**src/rtl/uart_mmio_sequencer_if.sv**
```systemverilog
`timescale 1ns/1ps
// MMIO bus between the UART sequencer (master) and the UART register block
// (slave). Read data is combinational and sampled in the strobe cycle.
interface uart_mmio_sequencer_if;
    logic [31:0] data_address;
    logic [31:0] data_store;
    logic        data_read;
    logic        data_enable;
    logic [31:0] data_fetch;

    modport master (
        output data_address,
        output data_store,
        output data_read,
        output data_enable,
        input  data_fetch
    );

    modport slave (
        input  data_address,
        input  data_store,
        input  data_read,
        input  data_enable,
        output data_fetch
    );
endinterface

```
**src/rtl/uart_mmio_sequencer.sv**
```systemverilog
`timescale 1ns/1ps
// UART MMIO sequencer: owns the UART register port, programs the baud
// divisor, polls status and moves bytes between the UART and two small
// FIFOs facing a byte-stream client.
// Optional macro UART_SEQ_RX_DROP_EN: when the RX FIFO is full, pending UART
// bytes are still read and discarded, counted in rx_drop_cnt.
module uart_mmio_sequencer #(
    parameter int unsigned BAUD_DIV = 434,
    parameter int unsigned TX_DEPTH = 8,
    parameter int unsigned RX_DEPTH = 8
) (
    input  logic        clk,
    input  logic        rst,
    input  logic        baud_set,
    input  logic [31:0] baud_div,
    output logic        cfg_done,
    input  logic        tx_valid,
    input  logic [7:0]  tx_data,
    output logic        tx_ready,
    output logic        rx_valid,
    output logic [7:0]  rx_data,
    input  logic        rx_ready,
`ifdef UART_SEQ_RX_DROP_EN
    output logic [15:0] rx_drop_cnt,
`endif
    uart_mmio_sequencer_if.master mmio
);
    localparam int TX_AW = $clog2(TX_DEPTH);
    localparam int TX_CW = TX_AW + 1;
    localparam int RX_AW = $clog2(RX_DEPTH);
    localparam int RX_CW = RX_AW + 1;

    localparam logic [31:0] ADDR_BAUD   = 32'h0;
    localparam logic [31:0] ADDR_GETC   = 32'h4;
    localparam logic [31:0] ADDR_SETC   = 32'h8;
    localparam logic [31:0] ADDR_STATUS = 32'hC;

    typedef enum logic [2:0] {S_IDLE, S_CFG, S_POLL, S_RDC, S_WRC, S_HOLD} state_t;

    state_t state, state_next;

    logic              pend_flag;
    logic [31:0]       pend_val;
    logic              tx_busy, busy_next;
    logic              rr, rr_next;
    logic              cfg_wr;

    logic [7:0]        tx_mem [TX_DEPTH];
    logic [TX_AW-1:0]  tx_wr, tx_rd;
    logic [TX_CW-1:0]  tx_cnt;
    logic              tx_full, tx_empty, tx_push, tx_pop;

    logic [7:0]        rx_mem [RX_DEPTH];
    logic [RX_AW-1:0]  rx_wr, rx_rd;
    logic [RX_CW-1:0]  rx_cnt;
    logic              rx_full, rx_empty, rx_push, rx_pop;

    logic              rx_elig, tx_elig;
`ifdef UART_SEQ_RX_DROP_EN
    logic              rx_drop;
`endif

    assign tx_full  = (tx_cnt == TX_CW'(TX_DEPTH));
    assign tx_empty = (tx_cnt == '0);
    assign tx_ready = !tx_full;
    assign tx_push  = tx_valid && !tx_full;

    assign rx_full  = (rx_cnt == RX_CW'(RX_DEPTH));
    assign rx_empty = (rx_cnt == '0);
    assign rx_valid = !rx_empty;
    assign rx_data  = rx_mem[rx_rd];
    assign rx_pop   = rx_ready && !rx_empty;

    // State register; reset parks in IDLE with a baud write pending.
    always_ff @(posedge clk or posedge rst) begin
        if (rst) state <= S_IDLE;
        else     state <= state_next;
    end

    // Next state, MMIO access decode and FIFO/flag side effects.
    always_comb begin
        state_next        = state;
        mmio.data_address = 32'h0;
        mmio.data_store   = 32'h0;
        mmio.data_read    = 1'b0;
        mmio.data_enable  = 1'b0;
        tx_pop            = 1'b0;
        rx_push           = 1'b0;
        cfg_wr            = 1'b0;
        busy_next         = tx_busy;
        rr_next           = rr;
        rx_elig           = 1'b0;
        tx_elig           = 1'b0;
`ifdef UART_SEQ_RX_DROP_EN
        rx_drop           = 1'b0;
`endif
        case (state)
            S_IDLE: begin
`ifdef UART_SEQ_RX_DROP_EN
                // Keep polling while full so pending bytes can be discarded.
                if (pend_flag) state_next = S_CFG;
                else           state_next = S_POLL;
`else
                if (pend_flag)                   state_next = S_CFG;
                else if (!rx_full || !tx_empty)  state_next = S_POLL;
`endif
            end
            S_CFG: begin
                mmio.data_enable  = 1'b1;
                mmio.data_address = ADDR_BAUD;
                mmio.data_store   = pend_val;
                cfg_wr            = 1'b1;
                busy_next         = 1'b0;
                state_next        = S_IDLE;
            end
            S_POLL: begin
                mmio.data_enable  = 1'b1;
                mmio.data_read    = 1'b1;
                mmio.data_address = ADDR_STATUS;
                if (tx_busy && mmio.data_fetch[0]) busy_next = 1'b0;
`ifdef UART_SEQ_RX_DROP_EN
                rx_elig = mmio.data_fetch[1];
`else
                rx_elig = mmio.data_fetch[1] && !rx_full;
`endif
                tx_elig = !tx_empty && !busy_next;
                // rr=0 favours RX; the granted side hands priority over.
                if (rx_elig && (!tx_elig || !rr)) begin
                    state_next = S_RDC;
                    rr_next    = 1'b1;
                end else if (tx_elig) begin
                    state_next = S_WRC;
                    rr_next    = 1'b0;
                end else begin
                    state_next = S_IDLE;
                end
            end
            S_RDC: begin
                mmio.data_enable  = 1'b1;
                mmio.data_read    = 1'b1;
                mmio.data_address = ADDR_GETC;
                rx_push           = !rx_full;
`ifdef UART_SEQ_RX_DROP_EN
                rx_drop           = rx_full;
`endif
                state_next        = S_IDLE;
            end
            S_WRC: begin
                mmio.data_enable  = 1'b1;
                mmio.data_address = ADDR_SETC;
                mmio.data_store   = {24'h0, tx_mem[tx_rd]};
                tx_pop            = 1'b1;
                busy_next         = 1'b1;
                state_next        = S_HOLD;
            end
            S_HOLD: state_next = S_IDLE;
            default: state_next = S_IDLE;
        endcase
    end

    // Baud request capture (last one wins), config status, TX busy and arbiter.
    always_ff @(posedge clk or posedge rst) begin
        if (rst) begin
            pend_flag <= 1'b1;
            pend_val  <= 32'(BAUD_DIV);
            cfg_done  <= 1'b0;
            tx_busy   <= 1'b0;
            rr        <= 1'b0;
        end else begin
            if (baud_set) begin
                pend_flag <= 1'b1;
                pend_val  <= baud_div;
            end else if (cfg_wr) begin
                pend_flag <= 1'b0;
            end
            if (cfg_wr) cfg_done <= 1'b1;
            tx_busy <= busy_next;
            rr      <= rr_next;
        end
    end

    // FIFO pointers and occupancy; simultaneous push and pop both apply.
    always_ff @(posedge clk or posedge rst) begin
        if (rst) begin
            tx_wr  <= '0;
            tx_rd  <= '0;
            tx_cnt <= '0;
            rx_wr  <= '0;
            rx_rd  <= '0;
            rx_cnt <= '0;
        end else begin
            if (tx_push) tx_wr <= tx_wr + 1'b1;
            if (tx_pop)  tx_rd <= tx_rd + 1'b1;
            case ({tx_push, tx_pop})
                2'b10:   tx_cnt <= tx_cnt + 1'b1;
                2'b01:   tx_cnt <= tx_cnt - 1'b1;
                default: tx_cnt <= tx_cnt;
            endcase
            if (rx_push) rx_wr <= rx_wr + 1'b1;
            if (rx_pop)  rx_rd <= rx_rd + 1'b1;
            case ({rx_push, rx_pop})
                2'b10:   rx_cnt <= rx_cnt + 1'b1;
                2'b01:   rx_cnt <= rx_cnt - 1'b1;
                default: rx_cnt <= rx_cnt;
            endcase
        end
    end

    // FIFO storage; contents are meaningful only through the counts.
    always_ff @(posedge clk) begin
        if (tx_push) tx_mem[tx_wr] <= tx_data;
        if (rx_push) rx_mem[rx_wr] <= mmio.data_fetch[7:0];
    end

`ifdef UART_SEQ_RX_DROP_EN
    // Saturating count of bytes discarded because the RX FIFO was full.
    always_ff @(posedge clk or posedge rst) begin
        if (rst)                                rx_drop_cnt <= 16'h0;
        else if (rx_drop && rx_drop_cnt != 16'hFFFF) rx_drop_cnt <= rx_drop_cnt + 16'h1;
    end
`endif
endmodule

```
**src/flat_wrapper.sv**
```systemverilog
// flat-port wrapper written by rule: the top's interface ports become plain ports
module uart_mmio_sequencer_flat 
#(
    parameter int unsigned BAUD_DIV = 434,
    parameter int unsigned TX_DEPTH = 8,
    parameter int unsigned RX_DEPTH = 8
)
  (clk, rst, baud_set, baud_div, cfg_done, tx_valid, tx_data, tx_ready, rx_valid, rx_data, rx_ready, mmio_data_address, mmio_data_store, mmio_data_read, mmio_data_enable, mmio_data_fetch);
  uart_mmio_sequencer_if mmio_i ();
  input  logic clk;
  input  logic rst;
  input  logic baud_set;
  input  logic [31:0] baud_div;
  output logic cfg_done;
  input  logic tx_valid;
  input  logic [7:0] tx_data;
  output logic tx_ready;
  output logic rx_valid;
  output logic [7:0] rx_data;
  input  logic rx_ready;
  output wire logic [$bits(mmio_i.data_address)-1:0] mmio_data_address;
  output wire logic [$bits(mmio_i.data_store)-1:0] mmio_data_store;
  output wire logic [$bits(mmio_i.data_read)-1:0] mmio_data_read;
  output wire logic [$bits(mmio_i.data_enable)-1:0] mmio_data_enable;
  input wire logic [$bits(mmio_i.data_fetch)-1:0] mmio_data_fetch;
  assign mmio_data_address = mmio_i.data_address;
  assign mmio_data_store = mmio_i.data_store;
  assign mmio_data_read = mmio_i.data_read;
  assign mmio_data_enable = mmio_i.data_enable;
  assign mmio_i.data_fetch = mmio_data_fetch;
  uart_mmio_sequencer #(.BAUD_DIV(BAUD_DIV), .TX_DEPTH(TX_DEPTH), .RX_DEPTH(RX_DEPTH)) u_core (.clk(clk), .rst(rst), .baud_set(baud_set), .baud_div(baud_div), .cfg_done(cfg_done), .tx_valid(tx_valid), .tx_data(tx_data), .tx_ready(tx_ready), .rx_valid(rx_valid), .rx_data(rx_data), .rx_ready(rx_ready), .mmio(mmio_i));
endmodule
```
**config.mk**
```make
export PLATFORM = ihp-sg13g2
export DESIGN_NAME = uart_mmio_sequencer_flat
export DESIGN_NICKNAME = d
export VERILOG_FILES = /design/src/rtl/uart_mmio_sequencer_if.sv /design/src/rtl/uart_mmio_sequencer.sv /design/src/flat_wrapper.sv
export SDC_FILE = /design/constraint.sdc
export NUM_CORES = 1
export LEC_CHECK = 0
export ABC_AREA = 1
export BUFFER_PORTS_ARGS = -buffer_cell sg13g2_buf_1
export CORE_ASPECT_RATIO = 1.75
export CORE_MARGIN = 17
export CORE_UTILIZATION = 45
export DETAILED_ROUTE_END_ITERATION = 6
export GPL_TIMING_DRIVEN = 0
export PLACE_DENSITY_LB_ADDON = 0.1
export SLEW_MARGIN = 10
export SYNTH_ARGS = -nofsm -noshare
export SYNTH_HDL_FRONTEND = slang
export SYNTH_SLANG_ARGS = --single-unit
export TNS_END_PERCENT = 20
```
**constraint.sdc**
```tcl
create_clock -name clk -period 1.49 [get_ports clk]
set_input_delay 0.2235 -clock clk [delete_from_list [all_inputs] [get_ports clk]]
set_output_delay 0.2235 -clock clk [all_outputs]
set_load 0.005 [all_outputs]
```
==> flow_summary.ini, run 1 <==
[status]
status = finished with violations
violations = max-fanout violations, negative setup slack

[synth]
ys.flop_type = dfrbpq_1
ys_top_cells_by_area = dfrbpq_1, o21ai_1, nand2_1
seq_area_frac_synth_pct = 56.7
netlist.area_leader.share_pct = 56.7
yosys.cell_types.count = 33
synth_top_area_cell = dfrbpq_1
yosys_warnings = 1
ys_seq_elements = 187
synth.avg_cell_area_um2 = 16.4
syn_inst = 985
syn_area_um2 = 16200

[hold_path]
min_from = baud_div[17]
hold_end = u_core.pend_val[17]$_DFFE_PP0P_
hp-class = in2reg
holdPathStages = 3

[setup_path]
reg2reg_setup_slack_ns = 0.08
cp.arrival_ns = 1.39
cp.required_ns = 1.27
reg2reg_to = u_core.rx_mem[6][3]$_DFFE_PP_
cp_max_fo = 8
ff2ff_path_depth = 10
worst-setup-path-type = reg2out
cp-end-kind = primary output
start_kind = register
worstReg2RegStart = u_core.state[2]$_DFFE_PP0P_

[floorplanning]
start_util_pct = 46.1
die_w_um = 177
dieArea_um2 = 50400
die_height_um = 285
ios = 154
nWellTaps = 0
core.rowCount = 65
core_um2 = 35000

[final_layout]
nets = 1491
diodes = 0
syn_to_final_growth_pct = 33.6
fin_cells = 1417
drive_gt1_share_pct = 16.8

[route]
drt-initial-drc-count = 579
wl_um = 39600
vias = 8208
drt_first_pass_iters = 5
wl_metal3_um = 13200
route.metal4.wl_um = 3120
drc = 0
viasPerCell = 5.79
antenna_left = 0
wire_per_inst_um = 27.9
drt-metal2-wl_um = 23100

[power_and_ir_drop]
comb_power_share_pct = 30.0
pwr-share-seq_pct = 47.3
pwr-share-clk_pct = 22.7
swShare_pct = 26.6
p_int_mw = 15.5
power.total_mw = 21.1
p_leak_nw = 999
p_switching_mw = 5.63
p_per_area_nw_per_um2 = 979
ir_drop_v = 0.0128

[grt]
grt_pass1_wl_um = 57300
grt_max_degree = 17
grt_usage_pct = 10.3
first_global_vias = 7685
grt_antenna_before_repair = 0
grt_overflow_total = 0

[clock_network]
cts_inserted_buffers = 49
cts_root_buf = buf_8
clkLatencyLatePin_ns = 0.37
ctsHtreeMaxLevel = 5
cts.clk_slew.worst_paths_ns = 0.03
cts_tree = done
cts.path.max_buffers = 3
cts_sinks = 187

[sta]
setup_ws_ns = -0.120
rsz0062_at_grt = true
relSlewSlack_pct = 87.1
tns_ns = -1.15
drv_fanout = 1
worst_pin_slew_ns = 0.324
timing.hold.ws_ns = 0.0236
timing.final.crit_period_ns = 1.61
fmax_mhz = 621
fin_skew_ns = 0.00826
slew_violations = 0
finalSetupViolCount = 15
post-route-period-util_pct = 108
hold_violations = 0

[placed_design]
numPortBuffers = 98
post-dp-hpwl_um = 29700
dp_cells = 1292
place_congestion = 0.505

[run]
timing.max_cap.violations = 0
-- sequential cells by signal (all words and copies together) (netlist names), 3 cells and up --
| register | count |
|---|---|
| u_core.tx_cnt | 4 |
| u_core.rx_wr | 3 |
| u_core.tx_mem | 64 |
| u_core.tx_wr | 3 |
| u_core.state | 3 |
| u_core.pend_val | 32 |
| u_core.rx_mem | 64 |
| u_core.rx_cnt | 4 |
| u_core.rx_rd | 3 |
| u_core.tx_rd | 3 |
-- what timing repair did --
action | CTS | global route
pin swaps | 37 | 31
hold endpoints to repair | 16 | 3
setup buffers | 32 | 25
hold buffers | 16 | 3
gates cloned | 0 | 0
gates resized for setup | 114 | 57
setup endpoints to repair | 82 | 118
-- area by class of cell --
cell class,count,area (um2)
inverter,99,575
fill,1810,13400
clock buffer,49,1500
buffer,80,1030
clock inverter,5,27.2
tie,158,1150
multi-input combinational,612,5680
timing repair buffer,227,2440
sequential,187,9180
-- cell usage in the layout (no fill, tap or decap), drive strengths merged --
cell,instances
and2,1
and3,1
dlygate4sd3,19
mux2,3
tiehi,128
nand3,39
or2,1
nor3,6
nor2,77
nand3b,1
xor2,1
a21oi,70
a221oi,12
nor2b,10
buf,337
a22oi,20
tielo,30
o21ai,169
inv,104
a21o,4
nor4,2
xnor2,18
nand2b,15
nand2,162
dfrbpq,187
-- metal layers --
layer   share of wire, %  global-route usage, %
Metal2                58                   30.2
Metal3                33                   12.4
Metal4               7.9                  0.744
Metal5              0.14                      0
-- through the flow --
stage | setup slack (ns) | util (%) | cell area (um2)
after floorplan | 0.0238 | - | 17300
after global placement | -0.618 | 51.4 | 18000
after detailed placement | -0.222 | 52.5 | 18400
after CTS | -0.164 | 60.1 | 21000
after global routing | -0.237 | 61.6 | 21600
final | -0.120 | 61.6 | 21600
-- cell usage after synthesis (2+ instances only) --
cell type,count
dfrbpq_1,187
o21ai_1,169
nand2_1,144
inv_1,96
nor2_1,64
a21oi_1,62
buf_1,55
nand3_1,39
a22oi_1,20
nand2_2,18
xnor2_1,18
nand2b_1,15
nor2_2,13
a221oi_1,12
buf_2,12
buf_8,10
a21oi_2,8
buf_4,8
nor2b_1,8
nor3_2,5
a21o_1,4
inv_2,3
mux2_1,3
nor2b_2,2
nor4_1,2
-- power groups by stage --
| stage | Clock, mW | Combinational [mW] | Sequential [mW] |
|---|---|---|---|
| after floorplan | 0 | 3.10 | 9.82 |
| after global placement | 0 | 4.52 | 9.97 |
| after detailed placement | 0 | 4.78 | 10.0 |
| after CTS | 4.83 | 5.87 | 9.99 |
| after global routing | 5.04 | 6.93 | 10.1 |
| final | 4.80 | 6.33 | 10.0 |
-- cell families (layout without fill, tap and decap cells) --
logic type,after synthesis,in the layout,synth area share (%)
AND/OR/NAND/NOR,315,315,16.0
AO/OA/AOI/OAI,275,275,16.4
flip-flops,187,187,56.7
buffers and inverters,184,460,8.69
XOR/XNOR,19,19,1.71
multiplexers,3,3,0.337
other,2,158,0.0899
-- worst max-delay path: stages (launching register included) --
cell and delay, ns:
dfrbpq_2 0.19, buf_8 0.10, buf_16 0.08, buf_16 0.07, o21ai_1 0.23, nand3_1 0.13, nand3_1 0.08, o21ai_1 0.05
buf_1 0.08
-- worst max-delay path by stage --
stage,from,to,slack (ns),cells after the start
finish,u_core.tx_rd[0]$_DFFE_PP0P_,mmio_data_store[4],-0.12,8
global route,u_core.tx_rd[0]$_DFFE_PP0P_,mmio_data_store[7],-0.24,9
CTS,u_core.tx_rd[1]$_DFFE_PP0P_,mmio_data_store[6],-0.16,10
detailed placement,u_core.tx_rd[1]$_DFFE_PP0P_,mmio_data_store[6],-0.22,11
global placement,rst,u_core.pend_val[9]$_DFFE_PP0P_,-0.62,2
floorplan,rst,u_core.cfg_done$_DFFE_PP0P_,0.02,1
Note: power is estimated with default switching activity, not from simulation.
==> run 2, diff against run 1 <==
==> constraint.sdc (replaced) <==
create_clock -name clk -period 1.49 [get_ports clk]
set_input_delay 0.2235 -clock clk [delete_from_list [all_inputs] [get_ports clk]]
set_output_delay 0.2235 -clock clk [all_outputs]
set_load 0.02 [all_outputs]
==> flow_summary.ini, run 2 (synthesis gave the netlist of run 1 again) <==
[setup_path]
ff2ff_path_depth = 10
cp_max_fo = 7
cp.arrival_ns = 1.42
worstReg2RegStart = u_core.state[2]$_DFFE_PP0P_
cp-end-kind = primary output
cp_top_family = buffers and inverters
crit_cells = 8
start_kind = register
worstPathCellList = buf_8 -> buf_16 -> buf_16 -> o21ai_1 -> nand3_1 -> nand3_1 -> o21ai_1 -> buf_2
worst-setup-path-type = reg2out
reg2reg_setup_slack_ns = 0.08
cp_num_buf_inv = 4
reg2reg_to = u_core.rx_mem[6][3]$_DFFE_PP_
cp.required_ns = 1.27
cpMaxStageDelayCell = o21ai_1
critical-path-max-stage-delay_ns = 0.24

[grt]
grt_pass1_wl_um = 57200
grt_usage_pct = 10.3
grt_overflow_total = 0
grt_max_degree = 17
first_global_vias = 7675
grt_antenna_before_repair = 0

[clock_network]
cts_tree = done
clkLatencyLatePin_ns = 0.37
cts.path.max_buffers = 3
cts.clk_slew.worst_paths_ns = 0.03
cts_root_buf = buf_8
ctsHtreeMaxLevel = 5
cts_inserted_buffers = 49
cts_sinks = 187

[route]
drc = 0
viasPerCell = 5.83
drt-metal2-wl_um = 22800
antenna_left = 0
wire_per_inst_um = 28.0
route.metal4.wl_um = 3390
drt-initial-drc-count = 601
wl_metal3_um = 13400
wl_um = 39600
drt_first_pass_iters = 5
vias = 8251

[sta]
fin_skew_ns = 0.00762
worst_pin_slew_ns = 0.321
relSlewSlack_pct = 87.2
post-route-period-util_pct = 110
fmax_mhz = 610
drv_fanout = 1
rsz0062_at_grt = true
timing.final.crit_period_ns = 1.64
slew_violations = 0
hold_violations = 0
finalSetupViolCount = 16
setup_ws_ns = -0.151

[status]
status = finished with violations
violations = max-fanout violations, negative setup slack

[power_and_ir_drop]
ir_drop_v = 0.0128
swShare_pct = 27.7
p_switching_mw = 5.97
p_leak_nw = 997
p_per_area_nw_per_um2 = 995
pwr-share-clk_pct = 22.2
comb_power_share_pct = 31.3
p_int_mw = 15.6
pwr-share-seq_pct = 46.5
power.total_mw = 21.5

[floorplanning]
core_um2 = 35000
dieArea_um2 = 50400
nWellTaps = 0
ios = 154
start_util_pct = 46.1
die_w_um = 177
core.rowCount = 65
die_height_um = 285

[final_layout]
multiInputGateArea_um2 = 5700
seq_area_um2 = 9180
top_regs = u_core.rx_mem: 64 flops, u_core.tx_mem: 64 flops, u_core.pend_val: 32 flops
nets = 1489
diodes = 0
utilization_pct = 61.8
final_common_cell = dfrbpq_1
syn_to_final_growth_pct = 34.1
drive_gt1_share_pct = 18.4
nFillCells = 1806
final_cell_mix = dfrbpq_1, o21ai_1, buf_1

[placed_design]
post-dp-hpwl_um = 29700
place_congestion = 0.505
numPortBuffers = 98

[hold_path]
hp-class = in2reg
min_from = baud_div[17]
hold_end = u_core.pend_val[17]$_DFFE_PP0P_
holdPathStages = 3

[run]
timing.max_cap.violations = 0
run 2: cell types whose count changed in the layout (fill, tap and decap cells not counted), moves of 2 or more:
cell    change
buf_4       +2
nor2_1      -5
nor2_2      +5
buf_16      -2
buf_8       +7
buf_1      -19
buf_2      +10
run 2: worst reg2reg max path: stages (launching register included):
cell      delay [ns]
dfrbpq_2        0.21
inv_4           0.04
nand2_2         0.06
nor2b_2         0.07
nand2_2         0.12
nor2_2          0.12
nand3_1         0.19
buf_2           0.17
buf_4           0.10
buf_4           0.10
o21ai_1         0.10
run 2: worst max path at each step:
stage	start	to	slack, ns
finish	u_core.tx_rd[0]$_DFFE_PP0P_	mmio_data_store[3]	-0.15
global route	u_core.tx_rd[0]$_DFFE_PP0P_	mmio_data_store[7]	-0.26
CTS	u_core.tx_rd[1]$_DFFE_PP0P_	mmio_data_store[6]	-0.19
detailed placement	u_core.tx_rd[1]$_DFFE_PP0P_	mmio_data_store[6]	-0.27
global placement	rst	u_core.pend_val[9]$_DFFE_PP0P_	-0.62
floorplan	rst	u_core.cfg_done$_DFFE_PP0P_	0.02
run 2: timing repair:
action                                  CTS  global route
endpoints found under the setup margin   85           122
gates resized for setup                 146            53
endpoints found under the hold margin    16             3
setup buffers                            30            24
pin swaps                                36            30
hold buffers                             16             3
run 2: power by group through the flow:
stage / registers (mW) / logic (mW) / clock network (mW)
finish: 10.0 / 6.74 / 4.79
global placement: 9.97 / 4.85 / 0
CTS: 9.99 / 6.30 / 4.83
floorplan: 9.82 / 3.44 / 0
global route: 10.1 / 7.34 / 5.05
detailed placement: 10.0 / 5.12 / 0
run 2: layout make-up:
cell class	count	area share [%]
Buffer	81	4.75
Clock buffer	49	6.94
Clock inverter	5	0.126
Inverter	99	2.64
Multi-Input combinational cell	612	26.3
Sequential cell	187	42.4
Tie cell	158	5.29
Timing Repair Buffer	224	11.6
run 2: metal layers:
layer,global-route usage [%],part of all wire [%]
Metal2,30.2,58
Metal3,12.4,34
Metal4,0.674,8.6
Metal5,0,0.068
run 2: metrics by stage:
step                      instances  area (um2)  TNS [ns]  setup WS (ns)  hold WS (ns)
after floorplan                1141       17300         0         0.0238         0.260
after global placement         1239       18000    -34.79         -0.618         0.272
after detailed placement       1292       18400     -4.00         -0.266         0.274
after CTS                      1388       21100     -2.10         -0.188       0.00216
after global routing           1415       21700     -3.82         -0.261       0.00140
final                          1415       21700     -1.62         -0.151        0.0238
==> run 3, diff against run 2 <==
--- a/config.mk
+++ b/config.mk
@@ -12,7 +12,8 @@
 export CORE_UTILIZATION = 45
 export DETAILED_ROUTE_END_ITERATION = 6
 export GPL_TIMING_DRIVEN = 0
-export PLACE_DENSITY_LB_ADDON = 0.1
+export PLACE_DENSITY_LB_ADDON = 0.08
+export RECOVER_POWER = 100
 export SLEW_MARGIN = 10
 export SYNTH_ARGS = -nofsm -noshare
 export SYNTH_HDL_FRONTEND = slang
==> flow_summary.ini, run 3 (synthesis gave the netlist of run 1 again) <==
[sta]
timing.final.crit_period_ns = 1.64
fmax_mhz = 609
drv_fanout = 1
rsz0062_at_grt = true
setup_ws_ns = -0.151
finalSetupViolCount = 31
worst_pin_slew_ns = 0.333
slew_violations = 0
fin_skew_ns = 0.00973
post-route-period-util_pct = 110
relSlewSlack_pct = 86.7
hold_violations = 0

[route]
drt-initial-drc-count = 638
drc = 0
wl_um = 40000
vias = 8188
wire_per_inst_um = 28.1
viasPerCell = 5.75
antenna_left = 0
drt_first_pass_iters = 5

[grt]
grt_max_degree = 17
first_global_vias = 7911
metal3_usage_pct = 12.7
grt_pass1_wl_um = 58300
metal4_usage_pct = 0.613
grt_use_metal2_pct = 30.7
grt_usage_pct = 10.5
grt-busiest-layer = Metal2
grt_antenna_before_repair = 0
grt_overflow_total = 0

[clock_network]
cts_tree = done
cts_root_buf = buf_8
clkLatencyLatePin_ns = 0.38
cts_inserted_buffers = 49
cts.path.max_buffers = 3
cts.clk_slew.worst_paths_ns = 0.03
cts_sinks = 187
ctsHtreeMaxLevel = 5

[setup_path]
cp.arrival_ns = 1.42
cpMaxStageDelayCell = dfrbpq_2
cp-end-kind = primary output
endpoint = mmio_data_store[3]
crit_cells = 9
worst-setup-path-type = reg2out
cp_max_fo = 8
ff2ff_path_depth = 10
worstReg2RegStart = u_core.state[2]$_DFFE_PP0P_
cp_num_buf_inv = 4
reg2reg_to = u_core.rx_mem[6][3]$_DFFE_PP_
start_kind = register
cp.required_ns = 1.27
reg2reg_setup_slack_ns = -0.06
worstPathCellList = buf_1 -> buf_8 -> buf_8 -> a21oi_2 -> o21ai_1 -> nand3_1 -> nand3_1 -> o21ai_1 -> buf_2
critPathLaunch = u_core.tx_rd[1]$_DFFE_PP0P_
cp_top_family = buffers and inverters
critical-path-max-stage-delay_ns = 0.19

[floorplanning]
start_util_pct = 46.1
core_um2 = 35000
dieArea_um2 = 50400
die_height_um = 285
ios = 154
die_w_um = 177
core.rowCount = 65
nWellTaps = 0

[status]
violations = max-fanout violations, negative setup slack
status = finished with violations

[final_layout]
nFillCells = 1864
utilization_pct = 62.1
final_cell_mix = dfrbpq_1, buf_1, o21ai_1
top_regs = u_core.rx_mem: 64 flops, u_core.tx_mem: 64 flops, u_core.pend_val: 32 flops
syn_to_final_growth_pct = 34.7
final_area_um2 = 21800
nets = 1499
fin_cells = 1425
final_common_cell = dfrbpq_1
drive_gt1_share_pct = 17.9
diodes = 0

[power_and_ir_drop]
ir_drop_v = 0.0162
p_per_area_nw_per_um2 = 992
p_leak_nw = 981

[placed_design]
place_area_um2 = 18400
numPortBuffers = 98
dp_cells = 1294
post-dp-hpwl_um = 29900
place_congestion = 0.494

[hold_path]
hp-class = in2reg

[run]
timing.max_cap.violations = 0
[run 3: layer usage]
metal	up-vias	part of all wire [%]	routed length (um)
Metal1	4091	-	-
Metal5	-	0.0050	2
Metal3	316	34	13600
Metal4	4	8.1	3250
Metal2	3777	58	23200
[run 3: repair_timing]
action / CTS / global route
hold buffers: 26 / 1
setup buffers: 36 / 18
endpoints found under the hold margin: 26 / 1
pin swaps: 50 / 30
resized for setup: 141 / 54
cloned: 0 / 0
setup endpoints to repair: 84 / 127
[run 3: worst min-delay path by stage]
stage	startpoint	endpoint	slack [ns]	cells past startpoint
global route	baud_div[18]	u_core.pend_val[18]$_DFFE_PP0P_	0.004	3
global placement	u_core.tx_cnt[2]$_DFFE_PP0P_	u_core.tx_cnt[2]$_DFFE_PP0P_	0.27	1
finish	baud_div[2]	u_core.pend_val[2]$_DFFE_PP0P_	0.02	3
CTS	baud_div[2]	u_core.pend_val[2]$_DFFE_PP0P_	0.0005	3
detailed placement	u_core.rx_mem[1][3]$_DFFE_PP_	u_core.rx_mem[1][3]$_DFFE_PP_	0.28	2
floorplan	u_core.tx_cnt[2]$_DFFE_PP0P_	u_core.tx_cnt[2]$_DFFE_PP0P_	0.26	1
[run 3: final cells by class]
type | count | area (um2) | area share, %
Tie cell | 158 | 1150 | 5.27
Timing Repair Buffer | 234 | 2590 | 11.9
Clock buffer | 49 | 1500 | 6.91
Inverter | 99 | 572 | 2.63
Sequential cell | 187 | 9180 | 42.2
Buffer | 81 | 1040 | 4.76
Clock inverter | 5 | 27.2 | 0.125
Multi-Input combinational cell | 612 | 5710 | 26.2
[run 3: report_power, final]
group	total, mW	internal [mW]	switching, mW
logic	6.79	3.08	3.71
registers	10.0	9.33	0.684
clock network	4.79	3.20	1.59
[run 3: worst register-to-register path: cells and delay by family, from the launching register on]
| kind | cells | stage delay, ns |
|---|---|---|
| AND/OR/NAND/NOR | 5 | 0.67 |
| buffers and inverters | 4 | 0.41 |
| AO/OA/AOI/OAI | 1 | 0.11 |
| flip-flops | 1 | 0.23 |
[run 3: through the flow]
stage,power (mW),hold WS (ns),setup TNS [ns],setup WS (ns)
2_1_floorplan,13.3,0.260,0,0.0238
3_3_place_gp,14.8,0.272,-35.13,-0.618
3_5_place_dp,15.1,0.278,-4.44,-0.296
4_1_cts,21.2,0.000499,-1.67,-0.169
5_1_grt,22.6,0.00361,-6.78,-0.240
6_report,21.6,0.0167,-1.92,-0.151
